## src/rtl/multu_hilo.sv

```systemverilog
// rtl/multu_hilo.sv - multi-cycle shift-add unsigned multiplier with Hi/Lo registers
//
// Purpose:
//   Executes MULTU one partial product per clock and holds the architectural
//   Hi/Lo registers read back by MFHI/MFLO through the writeback result mux.
//   Hi/Lo change only when a product completes, so reads issued during an
//   iteration return the previous product.
//
// Ports:
//   clk     in   1      system clock, rising edge
//   reset   in   1      asynchronous active-low reset
//   start   in   1      request qualifier from control
//   Signal  in   6      funct field; MULTU starts a multiply
//   dataA   in   WIDTH  multiplicand (rs)
//   dataB   in   WIDTH  multiplier (rt)
//   busy    out  1      high while iterating (state RUN)
//   done    out  1      one-cycle pulse when Hi/Lo take a new product
//   HiOut   out  WIDTH  upper half of the last product
//   LoOut   out  WIDTH  lower half of the last product

module multu_hilo #(
    parameter int          WIDTH = 32,
    parameter logic [5:0]  MULTU = 6'b011001,
    parameter int          CNT_W = 6
) (
    input  logic             clk,
    input  logic             reset,
    input  logic             start,
    input  logic [5:0]       Signal,
    input  logic [WIDTH-1:0] dataA,
    input  logic [WIDTH-1:0] dataB,
    output logic             busy,
    output logic             done,
    output logic [WIDTH-1:0] HiOut,
    output logic [WIDTH-1:0] LoOut
);

    typedef enum logic [1:0] {
        IDLE = 2'd0,
        RUN  = 2'd1,
        DONE = 2'd2
    } state_t;

    localparam logic [CNT_W-1:0] LAST_ITER = CNT_W'(WIDTH - 1);

    state_t             state;
    logic [2*WIDTH:0]   prod;
    logic [WIDTH-1:0]   mcand;
    logic [CNT_W-1:0]   counter;

    logic               accept;
    logic [WIDTH:0]     upper_sum;
    logic [2*WIDTH:0]   next_prod;

    // A new multiply may begin from IDLE or straight out of DONE; requests
    // during RUN are dropped and control is expected to stall on busy.
    assign accept = start && (Signal == MULTU) && (state != RUN);

    // One shift-add step. The upper field is WIDTH+1 bits wide so the carry
    // out of the add survives and is shifted down into bit 2*WIDTH-1.
    always_comb begin
        upper_sum = prod[2*WIDTH:WIDTH];
        if (prod[0]) begin
            upper_sum = prod[2*WIDTH:WIDTH] + {1'b0, mcand};
        end
        next_prod = {1'b0, upper_sum, prod[WIDTH-1:1]};
    end

    always_ff @(posedge clk or negedge reset) begin
        if (!reset) begin
            state   <= IDLE;
            prod    <= '0;
            mcand   <= '0;
            counter <= '0;
            HiOut   <= '0;
            LoOut   <= '0;
        end else if (state == RUN) begin
            prod    <= next_prod;
            counter <= counter + 1'b1;
            if (counter == LAST_ITER) begin
                HiOut <= next_prod[2*WIDTH-1:WIDTH];
                LoOut <= next_prod[WIDTH-1:0];
                state <= DONE;
            end
        end else if (accept) begin
            mcand   <= dataA;
            prod    <= {{(WIDTH+1){1'b0}}, dataB};
            counter <= '0;
            state   <= RUN;
        end else begin
            state <= IDLE;
        end
    end

    assign busy = (state == RUN);
    assign done = (state == DONE);

endmodule
```

## config.mk

```make
export PLATFORM = asap7
export DESIGN_NAME = multu_hilo
export DESIGN_NICKNAME = d
export VERILOG_FILES = /design/src/rtl/multu_hilo.sv
export SDC_FILE = /design/constraint.sdc
export NUM_CORES = 1
export LEC_CHECK = 0
export BUFFER_PORTS_ARGS = -buffer_cell BUFx4_ASAP7_75t_R
export CORE_MARGIN = 2
export CORE_UTILIZATION = 35
export CORNER = WC
export CTS_CLUSTER_SIZE = 30
export DETAILED_ROUTE_END_ITERATION = 6
export GPL_TIMING_DRIVEN = 1
export PLACE_DENSITY = 0.65
export SLEW_MARGIN = 30
export SYNTH_ARGS = -nofsm -noshare
export SYNTH_HDL_FRONTEND = slang
export SYNTH_SLANG_ARGS = --single-unit
```

## constraint.sdc

```tcl
# times in ps, capacitances in fF
create_clock -name clk -period 643 [get_ports clk]
set_input_delay 32.15 -clock clk [delete_from_list [all_inputs] [get_ports clk]]
set_output_delay 32.15 -clock clk [all_outputs]
set_load 10 [all_outputs]
```

; After elaboration in Yosys (flattened, before gate mapping)
; Index checks and enable logic that the tools add are counted.
[classes]
n_addsub = 2
n_eq_ne = 6
n_mux = 8
bitwise_logic = 1
n_reduce_logical = 5
[op_table]
columns = operator, n
row1 = $mux 65, 2
row2 = $add 33x32->33, 1
row3 = $mux 33, 1
row4 = $eq 6x5->1 const B, 2
row5 = $mux 6, 2
row6 = $add 6x1->6 const B, 1
row7 = $mux 2, 2
row8 = $ne 2x1->1 const B, 2
row9 = $reduce_and 2->1, 2
row10 = $eq 2x1->1 const B, 1
row11 = $eq 2x2->1 const B, 1
row12 = $logic_and 1x1->1, 2
row13 = $reduce_bool 2->1, 1
row14 = $mux 1, 1
row15 = $not 1->1, 1
[word_totals]
reg_bits = 169
input_bits = 73

; Logic depth before layout (Yosys ltp)
; Gate-level depths: netlist of the first run.
[depth]
word_depth = 5
mapped_depth = 13
depth_no_buf = 12

; Worst setup path before layout of the first run
; Ideal clock, no wire load.
[synth_path]
path_type = register to register
startpoint = register mcand[0]
endpoint = register prod[59]
setup_time_ps = 33.0
arrival_ps = 649.7
slack_ps = -39.6
stages_incl_launch_ff = 14
n_path_buf = 1
synth_period_minus_slack_ps = 682.6
path_cell_list = DFFASRHQNx1 NOR2x1 FAx1 MAJx2 OA211x2 OR2x2 OA221x2 OR4x1 AND2x2 XOR2x2 AND2x2 XNOR2x1 AO32x1 BUFx3
[synth_via]
elab_chain_cells = 3
[synth_lines]
columns = item, line_no
row1 = from (decl), 48  ; logic [WIDTH-1:0] mcand;
row2 = from (signal assigned), 86  ; mcand <= dataA;
row3 = $add 33x32->33, 64  ; upper_sum = prod[2*WIDTH:WIDTH] + {1'b0, mcand};
row4 = $mux 33, 63  ; if (prod[0]) begin
row5 = $mux 65, 77  ; end else if (state == RUN) begin
row6 = to (signal assigned), 78  ; prod <= next_prod;
row7 = to (signal assigned), 87  ; prod <= {{(WIDTH+1){1'b0}}, dataB};
row8 = to (decl), 47  ; logic [2*WIDTH:0] prod;
; Every way passes these cells.
; A chain may end at the register's enable or synchronous reset.

; Final worst setup path of the first run
[layout_path]
startpoint = register prod[32]
endpoint = register prod[63]
[layout_via]
elab_chain_cells = 3
[layout_lines]
columns = item, line_no
row1 = $add 33x32->33, 64
row2 = $mux 33, 63
row3 = $mux 65, 77
; Every way passes these cells.

==> parameters.txt, run 1 <==
Parameter                              Value

Clocking
  Clock Tree Buf Depth ... 2
  TritonCTS clock tree ... built
  Clock tree root buffer cell ... BUFx4_ASAP7_75t_R
  Clock net sink count ... between 150 and 200
  CTS clk-pin slew, worst paths ... between 20 and 30 ps
  Number of CTS-inserted buffers ... 17
  Clock latency of the later-clocked register in the worst-skew pair ... around 130 ps
  CTS H-tree depth ... 4

Hold path
  End point of the most critical hold path ... prod[4]
  Worst hold stages ... 6
  Worst hold path startpoint ... dataB[4]
  Worst hold-check path type ... primary input to register

Pwr
  Largest vdd supply drop ... 2.22 mV
  Pwr Density ... 7150 nW/um2
  Total chip power ... between 1 and 1.5 mW
  Static leakage ... 2170 nW

Global route
  Overflow left after global routing ... 0
  Via count of the first global-routing pass ... 10468
  GRT Util Overall ... 7.20%
  First-pass GRT wire length ... 5.67 mm
  Largest net degree at the start of global routing ... 78

Route
  Count of TritonRoute iterations in the first routing pass ... 4
  Number of design-rule violations left by the first detailed-router iteration ... 280
  Post-route ant nets ... 0
  Residual DRC count ... 0
  Via density per instance ... 6.61
  Via count ... 11408
  Total wire length after detailed routing ... around 3.7 mm
  Average routed wire per standard cell ... around 2.1 um

Final layout
  Nets ... 1636
  Share of layout cells above drive strength 1 ... 46.2%
  Area added between synthesis and finish ... 30.9%
  Final core utilization ... 46.4%
  Layout Cell Area excl Fill ... 196 um2
  Number of antenna cells inserted ... 0

Synthesis
  Post-synthesis cell type with the largest combined area ... DFFASRHQNx1_ASAP7_75t_R
  Average instance area after synthesis ... roughly 0.14 um2
  Flip-flop cell with the highest count after synthesis ... DFFASRHQNx1_ASAP7_75t_R
  Count leader, synth ... DFFASRHQNx1_ASAP7_75t_R
  Cell area after synthesis ... around 150 um2
  Leading cell types by count after synthesis ... DFFASRHQNx1_ASAP7_75t_R, INVx1_ASAP7_75t_R, NAND2x1_ASAP7_75t_R
  Yosys top cell area share ... 42.5%
  Async set-reset flop share out of synthesis ... 100%
  Largest cells by area after synthesis ... DFFASRHQNx1_ASAP7_75t_R, NAND2x1_ASAP7_75t_R, OA21x2_ASAP7_75t_R, XOR2x2_ASAP7_75t_R, NOR2x1_ASAP7_75t_R
  Number of register bits inferred by synthesis ... 168
  Yosys cell types ... 40
  Yosys warnings ... 1
  Seq/Total Area, Yosys ... a little over two fifths
  Gate count after technology mapping ... 1049

Floorplanning
  Top-Level Pins ... 139
  Die X ... 24.7 um
  Core region area ... 423 um2
  Die span in y ... 24.7 um
  Number of placement rows ... 76
  Effective utilization at floorplan ... 35.4%
  Die area ... 610 um2

Timing
  Post-route clock skew ... 9.78 ps
  Final worst setup slack ... -15.1 ps
  Relative slew slack ... around a third
  Final-layout worst hold slack ... between 15 and 20 ps
  Tmin final ... 658 ps
  Final Max Slew Viols ... 0
  Max Clk Rate ... 1.52 GHz
  Final Hold Fails ... 0
  Final number of setup-violating endpoints ... 12
  RSZ-0062 raised after global routing ... yes
  Period Utilization, post-route ... 102%
  Tightest Pin Transition ... 212 ps

Setup path
  R2R Path Start ... prod[32]
  Critical path's largest stage delay ... 100 ps
  CP dominant cell by count ... OA211x2_ASAP7_75t_R
  Worst R2R Setup Slack ... -15 ps
  Worst Path Max Fanout ... 2
  Standard cell with the maximum stage delay on the critical path ... DFFASRHQNx1_ASAP7_75t_R
  Critical Path Start Type ... register
  Worst R2R End ... prod[63]
  Critical Path, Cell by Cell ... NOR2x1, FAx1, MAJx2, OA211x2, OR2x2, OA221x2, OR4x1, AND2x2, OR3x1, OA211x2, AO21x1, OAI22x1
  Element type at the critical path end ... register
  Cells on worst reg2reg path ... 12
  Startpoint-to-endpoint class of the critical path ... register to register
  Required time at the endpoint of the critical path ... between 700 and 800 ps
  Crit path from ... prod[32]
  Arrival @ worst endpoint ... around 750 ps

Placed design
  Global placer's final weighted congestion ... approximately 0.57
  DP Area ... 176 um2
  Post-DP HPWL ... 2.67 mm
  Input/output buffers ... 138

Job
  Max-cap viol count ... 0

Outcome
  Violated checks ... negative setup slack
  Outcome ... finished with violations
## cells in the final DEF, fill, tap and decap left out, types with 5 or more instances in the layout
cell	instances
AND3x1_ASAP7_75t_R	12
AND2x2_ASAP7_75t_R	47
DFFASRHQNx1_ASAP7_75t_R	168
XOR2x2_ASAP7_75t_R	43
OAI22x1_ASAP7_75t_R	10
OR4x1_ASAP7_75t_R	7
BUFx3_ASAP7_75t_R	6
BUFx6f_ASAP7_75t_R	5
OR2x2_ASAP7_75t_R	33
BUFx4_ASAP7_75t_R	138
OAI21x1_ASAP7_75t_R	32
NOR2x1_ASAP7_75t_R	74
XNOR2x2_ASAP7_75t_R	37
AO32x1_ASAP7_75t_R	20
MAJx2_ASAP7_75t_R	27
TIEHIx1_ASAP7_75t_R	168
INVx1_ASAP7_75t_R	113
XNOR2x1_ASAP7_75t_R	7
AO221x1_ASAP7_75t_R	21
AND4x1_ASAP7_75t_R	7
AOI21x1_ASAP7_75t_R	17
BUFx10_ASAP7_75t_R	18
AO21x1_ASAP7_75t_R	69
OA211x2_ASAP7_75t_R	11
OR3x1_ASAP7_75t_R	23
BUFx2_ASAP7_75t_R	248
OA21x2_ASAP7_75t_R	75
NAND2x1_ASAP7_75t_R	90
## cell families after synthesis
| group | count (synthesis) | share of synthesized area, % |
|---|---|---|
| other | 1 | 0.0292 |
| buffers and inverters | 190 | 7.16 |
| xor gates and xnor gates | 87 | 9.37 |
| and+or+nand+nor | 304 | 18.1 |
| AOI/OAI and AO/OA | 271 | 20.4 |
| DFF | 168 | 42.5 |
| adders and majority gates | 28 | 2.50 |
## per-layer routing
metal | GRT usage, % | vias to the layer above | wire (um) | share of wire (%)
M2 | 16.5 | 6483 | 1450 | 39
M1 | - | 4318 | - | -
M3 | 14.8 | 516 | 1860 | 51
M5 | 1.95 | 0 | 100 | 2.7
M6 | 0 | 0 | 0 | 0
M4 | 1.74 | 91 | 269 | 7.3
M7 | 0 | - | 0 | 0
## per-stage QoR
stage / setup WS, ps / cells / setup TNS, ps
after CTS: -18.4 / 1711 / -96.7
after detailed placement: -28.1 / 1501 / -215
final: -15.1 / 1727 / -71.1
after global placement: -21.4 / 1501 / -150
after floorplan: -30.0 / 1216 / -107
after global routing: -27.2 / 1727 / -350
## area by class of cell
| class | count | area, um2 |
|---|---|---|
| Tap cell | 152 | 4.43 |
| Sequential cell | 168 | 63.7 |
| Multi-Input combinational cell | 690 | 75.7 |
| Timing Repair Buffer | 400 | 34.5 |
| Clock buffer | 22 | 4.10 |
| Tie cell | 168 | 7.35 |
| Clock inverter | 10 | 1.25 |
| Inverter | 117 | 5.22 |
| Fill cell | 2179 | 227 |
## how the worst max path moves through the flow
stage / to / cells past startpoint
floorplan: prod[59] / 13
global placement: prod[63] / 12
detailed placement: prod[63] / 12
CTS: HiOut[31] / 12
global route: prod[63] / 12
finish: prod[63] / 12
## flip-flops by register name, indices dropped and copies added (netlist names)
signal and flops:
HiOut 32, LoOut 32, counter 6, mcand 32, prod 64, state 2
## timing repair
action	CTS	global route
hold endpoints to repair	141	14
setup endpoints to repair	21	27
hold buffers	171	12
setup buffers	7	2
pin swaps	14	16
## worst max-delay path, delay by kind of cell (launching register included)
family	cells	cell delay, ps
AND/OR/NAND/NOR	5	201
AO/OA/AOI/OAI	5	225
flip-flops	1	100
adder cells (fa/ha/maj)	2	89
## power by group
| group | internal, mW | leakage, nW | switching [mW] |
|---|---|---|---|
| Clock | 0.111 | 101 | 0.0989 |
| Sequential | 0.279 | 371 | 0.0677 |
| Combinational | 0.466 | 1700 | 0.379 |
| Total | 0.856 | 2170 | 0.546 |
Power figures use the tool's default switching activity.
==> inputs of run 2 (changes only) <==
Settings changed: CORE_ASPECT_RATIO set to 1.25, CORE_UTILIZATION 35 to 46, PLACE_DENSITY 0.65 to 0.79.
==> run 2 against run 1 <==
Effect of this change:
- the run still ends with negative setup slack unresolved
- sequential power barely moved
- count of clock-buffer cells in the layout rose by 2
- maximum frequency rose by 1.4%
- clock power fell by 4%
- first-iteration DRC count fell by 6.4%
- cell area fell by 0.89%
- flip-flop and latch count did not move
- die area fell by 20%
- worst hold slack got worse by 6.9 ps
- combinational power fell by 2%
- critical endpoint is now HiOut[15]
- largest cell class unchanged
- largest power group unchanged
- highest routed layer unchanged
==> parameters.txt, run 2 (synthesis results as in run 1) <==
Parameter                              Value

Floorplanning
  Die area ... approximately 490 um2
  Number of placement rows ... 74
  Top-Level Pins ... 139
  Core region area ... ~320 um2
  Die span in y ... roughly 24 um
  Effective utilization at floorplan ... 46.6%
  Die X ... 20.1 um

Setup path
  Worst Path Max Fanout ... 3
  Critical Path Start Type ... register
  Critical path's largest stage delay ... approximately 98 ps
  Critical Path, Cell by Cell ... NOR2x1, FAx1, MAJx2, OA211x2, OR2x2, OA221x2, BUFx3, OA21x2, XOR2x2, AND2x2, XNOR2x2, NAND2x1, OA21x2
  Standard cell with the maximum stage delay on the critical path ... DFFASRHQNx1_ASAP7_75t_R
  Element type at the critical path end ... register
  CP dominant cell by count ... OA21x2_ASAP7_75t_R
  Required time at the endpoint of the critical path ... 736 ps
  Arrival @ worst endpoint ... ~740 ps
  Startpoint-to-endpoint class of the critical path ... register to register

Pwr
  Largest vdd supply drop ... 3.35 mV
  Switching share of power ... 38.1%
  Relative contribution of the clock network to total power ... 14.6%
  Static leakage ... 2150 nW
  Proportion of power drawn by flip-flops and latches ... 25.0%
  Switching power total ... 526 uW
  Cell-internal power ... 851 uW
  Combinational cell fraction of total power ... 60.4%
  Pwr Density ... ~7100 nW/um2

Global route
  Largest net degree at the start of global routing ... 70
  GRT Util Overall ... under 10%
  First-pass GRT wire length ... 5.40 mm
  Overflow left after global routing ... 0
  Via count of the first global-routing pass ... about 11000

Clocking
  TritonCTS clock tree ... built
  Clock tree root buffer cell ... BUFx4_ASAP7_75t_R
  CTS H-tree depth ... 4
  CTS clk-pin slew, worst paths ... 23 ps
  Number of CTS-inserted buffers ... 17
  Clock net sink count ... 168
  Clock Tree Buf Depth ... 2
  Clock latency of the later-clocked register in the worst-skew pair ... approximately 130 ps

Route
  Total wire length after detailed routing ... 3.42 mm
  Number of design-rule violations left by the first detailed-router iteration ... 262
  Post-route ant nets ... 0
  DRT M2 WL ... 1.15 mm
  Average routed wire per standard cell ... 2.00 um
  Via density per instance ... ~6.6
  M3 routed wirelength ... 1.82 mm
  Via count ... 11246
  Residual DRC count ... 0
  Count of TritonRoute iterations in the first routing pass ... 6
  M4 wire length ... 349 um

Timing
  Final Max Slew Viols ... 0
  Max Clk Rate ... 1.54 GHz
  Period Utilization, post-route ... 101%
  Post-route clock skew ... 7.94 ps
  Final Hold Fails ... 0
  Tmin final ... between 600 and 700 ps
  RSZ-0062 raised after global routing ... yes
  Final number of setup-violating endpoints ... 7
  Final worst setup slack ... -6.15 ps
  Relative slew slack ... 31.9%
  Final TNS setup ... -33.6 ps
  Tightest Pin Transition ... 218 ps

Placed design
  Input/output buffers ... about 140
  Post-DP HPWL ... 2.57 mm
  Global placer's final weighted congestion ... around 0.61

Final layout
  Nets ... 1627
  Share of layout cells above drive strength 1 ... a little under half
  Area of combinational cells with multiple inputs ... about 76 um2
  Flip-flop count of the largest register, all copies and words added ... 64
  Most common cell after layout, fill and taps aside ... BUFx2_ASAP7_75t_R
  Register with the highest flop count ... prod
  Number of antenna cells inserted ... 0
  Number of fill cells in the layout ... 1612
  Area added between synthesis and finish ... 29.7%
  Final core utilization ... 60.5%
  Top library cells by usage in the layout, fill and taps aside ... BUFx2_ASAP7_75t_R, DFFASRHQNx1_ASAP7_75t_R, TIEHIx1_ASAP7_75t_R
  Area of all sequential standard cells ... about 64 um2

Outcome
  Violated checks ... negative setup slack
  Outcome ... finished with violations

Hold path
  Worst hold-check path type ... primary input to register

Job
  Max-cap viol count ... 0
-- run 2: per-stage QoR --
stage	std cells	instance area, um2	hold WS (ps)	setup slack, ps	total power [mW]
after global routing	1712	195	0.493	-21.3	1.43
after CTS	1701	193	0.846	-4.75	1.37
final	1712	195	8.53	-6.15	1.38
after detailed placement	1509	177	54.4	-1.55	1.15
after global placement	1507	176	55.0	3.32	1.14
after floorplan	1216	157	3.90	-30.0	1.04
-- run 2: power by group through the flow --
stage / Clock [mW] / Sequential, mW / Combinational, mW
2_1_floorplan: 0 / 0.348 / 0.692
3_3_place_gp: 0 / 0.348 / 0.795
3_5_place_dp: 0 / 0.349 / 0.802
4_1_cts: 0.205 / 0.345 / 0.824
5_1_grt: 0.213 / 0.350 / 0.867
6_report: 0.202 / 0.345 / 0.833
-- run 2: path summary, 6_finish.rpt --
| path | to | startpoint | cells past startpoint | slack (ps) |
|---|---|---|---|---|
| max | HiOut[15] | mcand[0] | 13 | -6 |
| max in group asynchronous | HiOut[6] | reset | 5 | 538 |
| min | prod[26] | dataB[26] | 4 | 9 |
| max reg2reg | HiOut[15] | mcand[0] | 13 | -6 |
| min reg2reg | HiOut[31] | HiOut[31] | 1 | 87 |
| min in group asynchronous | LoOut[25] | reset | 5 | 12 |
-- run 2: metal layers --
layer | track usage, % | vias up | share of wire (%)
M1 | - | 4299 | -
M2 | 18.0 | 6208 | 34
M3 | 18.7 | 654 | 53
M4 | 2.08 | 85 | 10
M5 | 2.17 | 0 | 3.0
M6 | 0 | 0 | 0
M7 | 0 | - | 0
-- run 2: worst max-delay path, delay by kind of cell (launching register included) --
family | cells | cell delay (ps)
flops | 1 | 98
xor+xnor | 2 | 106
fa+ha+maj | 2 | 84
buf+inv | 1 | 35
compound gates | 4 | 176
simple gates | 4 | 116
-- run 2: area by class of cell --
cell class	count	area share, %
tie cells	168	3.78
flip-flops and latches	168	32.7
clock buffers	24	2.31
multi-input cells	690	38.9
well taps	148	2.22
clock inverters	6	0.247
inverters	117	2.68
repair buffers	391	17.1
-- run 2: timing repair --
| action | CTS | global route |
|---|---|---|
| hold buffers | 161 | 8 |
| setup endpoints to repair | 9 | 16 |
| pin swaps | 6 | 8 |
| endpoints found under the hold margin | 133 | 7 |
| setup buffers | 1 | 1 |
==> inputs of run 3 (changes only) <==
Settings changed: BUFFER_PORTS_ARGS -buffer_cell BUFx4_ASAP7_75t_R to unset, DONT_BUFFER_PORTS set to 1, PLACE_DENSITY 0.79 to 0.72, SKIP_CTS_REPAIR_TIMING set to 1.
Clock period 643 ps to 660 ps, I/O delays scaled along.
==> run 3 against run 2 <==
Effect of this change:
- the run still ends with negative setup slack unresolved
- worst hold slack improved by 2.2 ps
- flip-flop and latch count stayed put
- clock power rose by 5%
- maximum frequency is 2.2% lower
==> parameters.txt, run 3 (synthesis results as in run 1) <==
Parameter                              Value

Final layout
  Top library cells by usage in the layout, fill and taps aside ... BUFx2_ASAP7_75t_R, DFFASRHQNx1_ASAP7_75t_R, TIEHIx1_ASAP7_75t_R
  Flip-flop count of the largest register, all copies and words added ... 64
  Share of layout cells above drive strength 1 ... 43.4%
  Layout Cell Area excl Fill ... about 190 um2
  Area of combinational cells with multiple inputs ... 75.6 um2
  Most common cell after layout, fill and taps aside ... BUFx2_ASAP7_75t_R
  Number of antenna cells inserted ... 0
  Area of all sequential standard cells ... 63.7 um2
  Nets ... roughly 1600
  Non-Filler Instances ... 1650
  Number of fill cells in the layout ... 1596
  Area added between synthesis and finish ... 24.6%
  Register with the highest flop count ... prod

Timing
  Tmin final ... 664 ps
  Period Utilization, post-route ... 101%
  Max Clk Rate ... 1.51 GHz
  RSZ-0062 raised after global routing ... yes
  Final Max Slew Viols ... 0
  Final-layout worst hold slack ... 10.7 ps
  Tightest Pin Transition ... around 210 ps
  Relative slew slack ... between 30% and 40%
  Post-route clock skew ... roughly 8.6 ps
  Final number of setup-violating endpoints ... 2
  Final worst setup slack ... -3.59 ps
  Final Hold Fails ... 0

Route
  Via count ... 10958
  Total wire length after detailed routing ... 3.42 mm
  Via density per instance ... 6.64
  Number of design-rule violations left by the first detailed-router iteration ... about 320
  Post-route ant nets ... 0
  Count of TritonRoute iterations in the first routing pass ... 4
  Residual DRC count ... 0
  M3 routed wirelength ... 1.75 mm
  Average routed wire per standard cell ... 2.07 um
  M4 wire length ... approximately 340 um
  DRT M2 WL ... 1.20 mm

Floorplanning
  Die area ... 487 um2
  Effective utilization at floorplan ... 46.6%
  Core region area ... 322 um2
  Die span in y ... 24.2 um
  Number of placement rows ... 74
  Top-Level Pins ... 139
  Die X ... 20.1 um

Clocking
  TritonCTS clock tree ... built
  CTS clk-pin slew, worst paths ... around 26 ps
  CTS H-tree depth ... 4
  Clock Tree Buf Depth ... 2
  Clock net sink count ... 168
  Clock latency of the later-clocked register in the worst-skew pair ... 129 ps
  Clock tree root buffer cell ... BUFx4_ASAP7_75t_R
  Number of CTS-inserted buffers ... 17

Outcome
  Outcome ... finished with violations
  Violated checks ... negative setup slack

Global route
  Largest net degree at the start of global routing ... 169
  GRT Util Overall ... 7.90%
  Via count of the first global-routing pass ... 8922
  First-pass GRT wire length ... approximately 4.9 mm
  Overflow left after global routing ... 0

Job
  Max-cap viol count ... 0

Placed design
  Global placer's final weighted congestion ... 0.596
  Worst slack at placement ... 5.96 ps
  Input/output buffers ... 0
  Post-DP HPWL ... between 2 and 2.5 mm
  Cell count after placement ... 1352
  DP Area ... 161 um2

Setup path
  Required time at the endpoint of the critical path ... about 750 ps
  Arrival @ worst endpoint ... about 750 ps
  Worst Path Max Fanout ... 4
  Element type at the critical path end ... register
  Critical Path Start Type ... register
  Startpoint-to-endpoint class of the critical path ... register to register

Pwr
  Static leakage ... 1850 nW
  Largest vdd supply drop ... 3.40 mV
  Pwr Density ... 7330 nW/um2

Hold path
  Worst hold-check path type ... primary input to register
run 3: changes by cell type in the layout (fill, tap and decap cells not counted), moves of 3 or more:
cell	delta
BUFx4_ASAP7_75t_R	-137
BUFx2_ASAP7_75t_R	+77
BUFx10_ASAP7_75t_R	+4
BUFx8_ASAP7_75t_R	-4
BUFx3_ASAP7_75t_R	-3
INVx3_ASAP7_75t_R	-3
run 3: critical path, cell delays in order (launching register included):
cell and delay, ps:
DFFASRHQNx1_ASAP7_75t_R 97, NOR2x1_ASAP7_75t_R 32, FAx1_ASAP7_75t_R 38, MAJx2_ASAP7_75t_R 50, OA211x2_ASAP7_75t_R 51, OR2x2_ASAP7_75t_R 41
OA221x2_ASAP7_75t_R 61, OR4x1_ASAP7_75t_R 55, AND2x2_ASAP7_75t_R 36, OR3x1_ASAP7_75t_R 44, OA211x2_ASAP7_75t_R 52, AO21x1_ASAP7_75t_R 42
OAI22x1_ASAP7_75t_R 23
run 3: path summary, 6_finish.rpt:
check | startpoint | to | slack, ps | cells after the start
hold reg to reg | counter[5] | counter[5] | 87 | 1
setup / recovery | mcand[0] | prod[63] | -4 | 12
min in group asynchronous | reset | prod[29] | 15 | 5
setup reg to reg | mcand[0] | prod[63] | -4 | 12
max in group asynchronous | reset | prod[37] | 532 | 6
hold / removal | dataA[20] | mcand[20] | 11 | 5
run 3: where the power goes:
| group | switching [mW] | internal, mW |
|---|---|---|
| combinational | 0.367 | 0.449 |
| sequential | 0.0663 | 0.272 |
| clock | 0.0937 | 0.118 |
run 3: area by class of cell:
class                      instances  share of cell area, %
clock buffer                      23                   2.43
clock inverter                     9                  0.718
inverter                         117                   2.79
multi-input combinational        690                   40.4
sequential                       168                   34.1
tap                              148                   2.31
tie                              168                   3.93
timing repair buffer             327                   13.3
run 3: layer usage:
| metal | global-route usage [%] | up-vias | part of all wire, % |
|---|---|---|---|
| M5 | 2.70 | 2 | 3.6 |
| M1 | - | 4169 | - |
| M2 | 16.8 | 6090 | 35 |
| M4 | 2.76 | 89 | 10 |
| M3 | 16.3 | 606 | 51 |
| M7 | 0.0802 | - | 0.088 |
| M6 | 0 | 2 | 0 |
run 3: stage by stage:
stage | power, mW | TNS [ps] | util [%]
after global placement | 1.09 | 0 | 50.0
after detailed placement | 1.10 | 0 | 50.0
final | 1.37 | -5.27 | 58.1
after CTS | 1.31 | 0 | 51.9
after global routing | 1.42 | -32.9 | 58.1
after floorplan | 1.01 | -33.4 | -
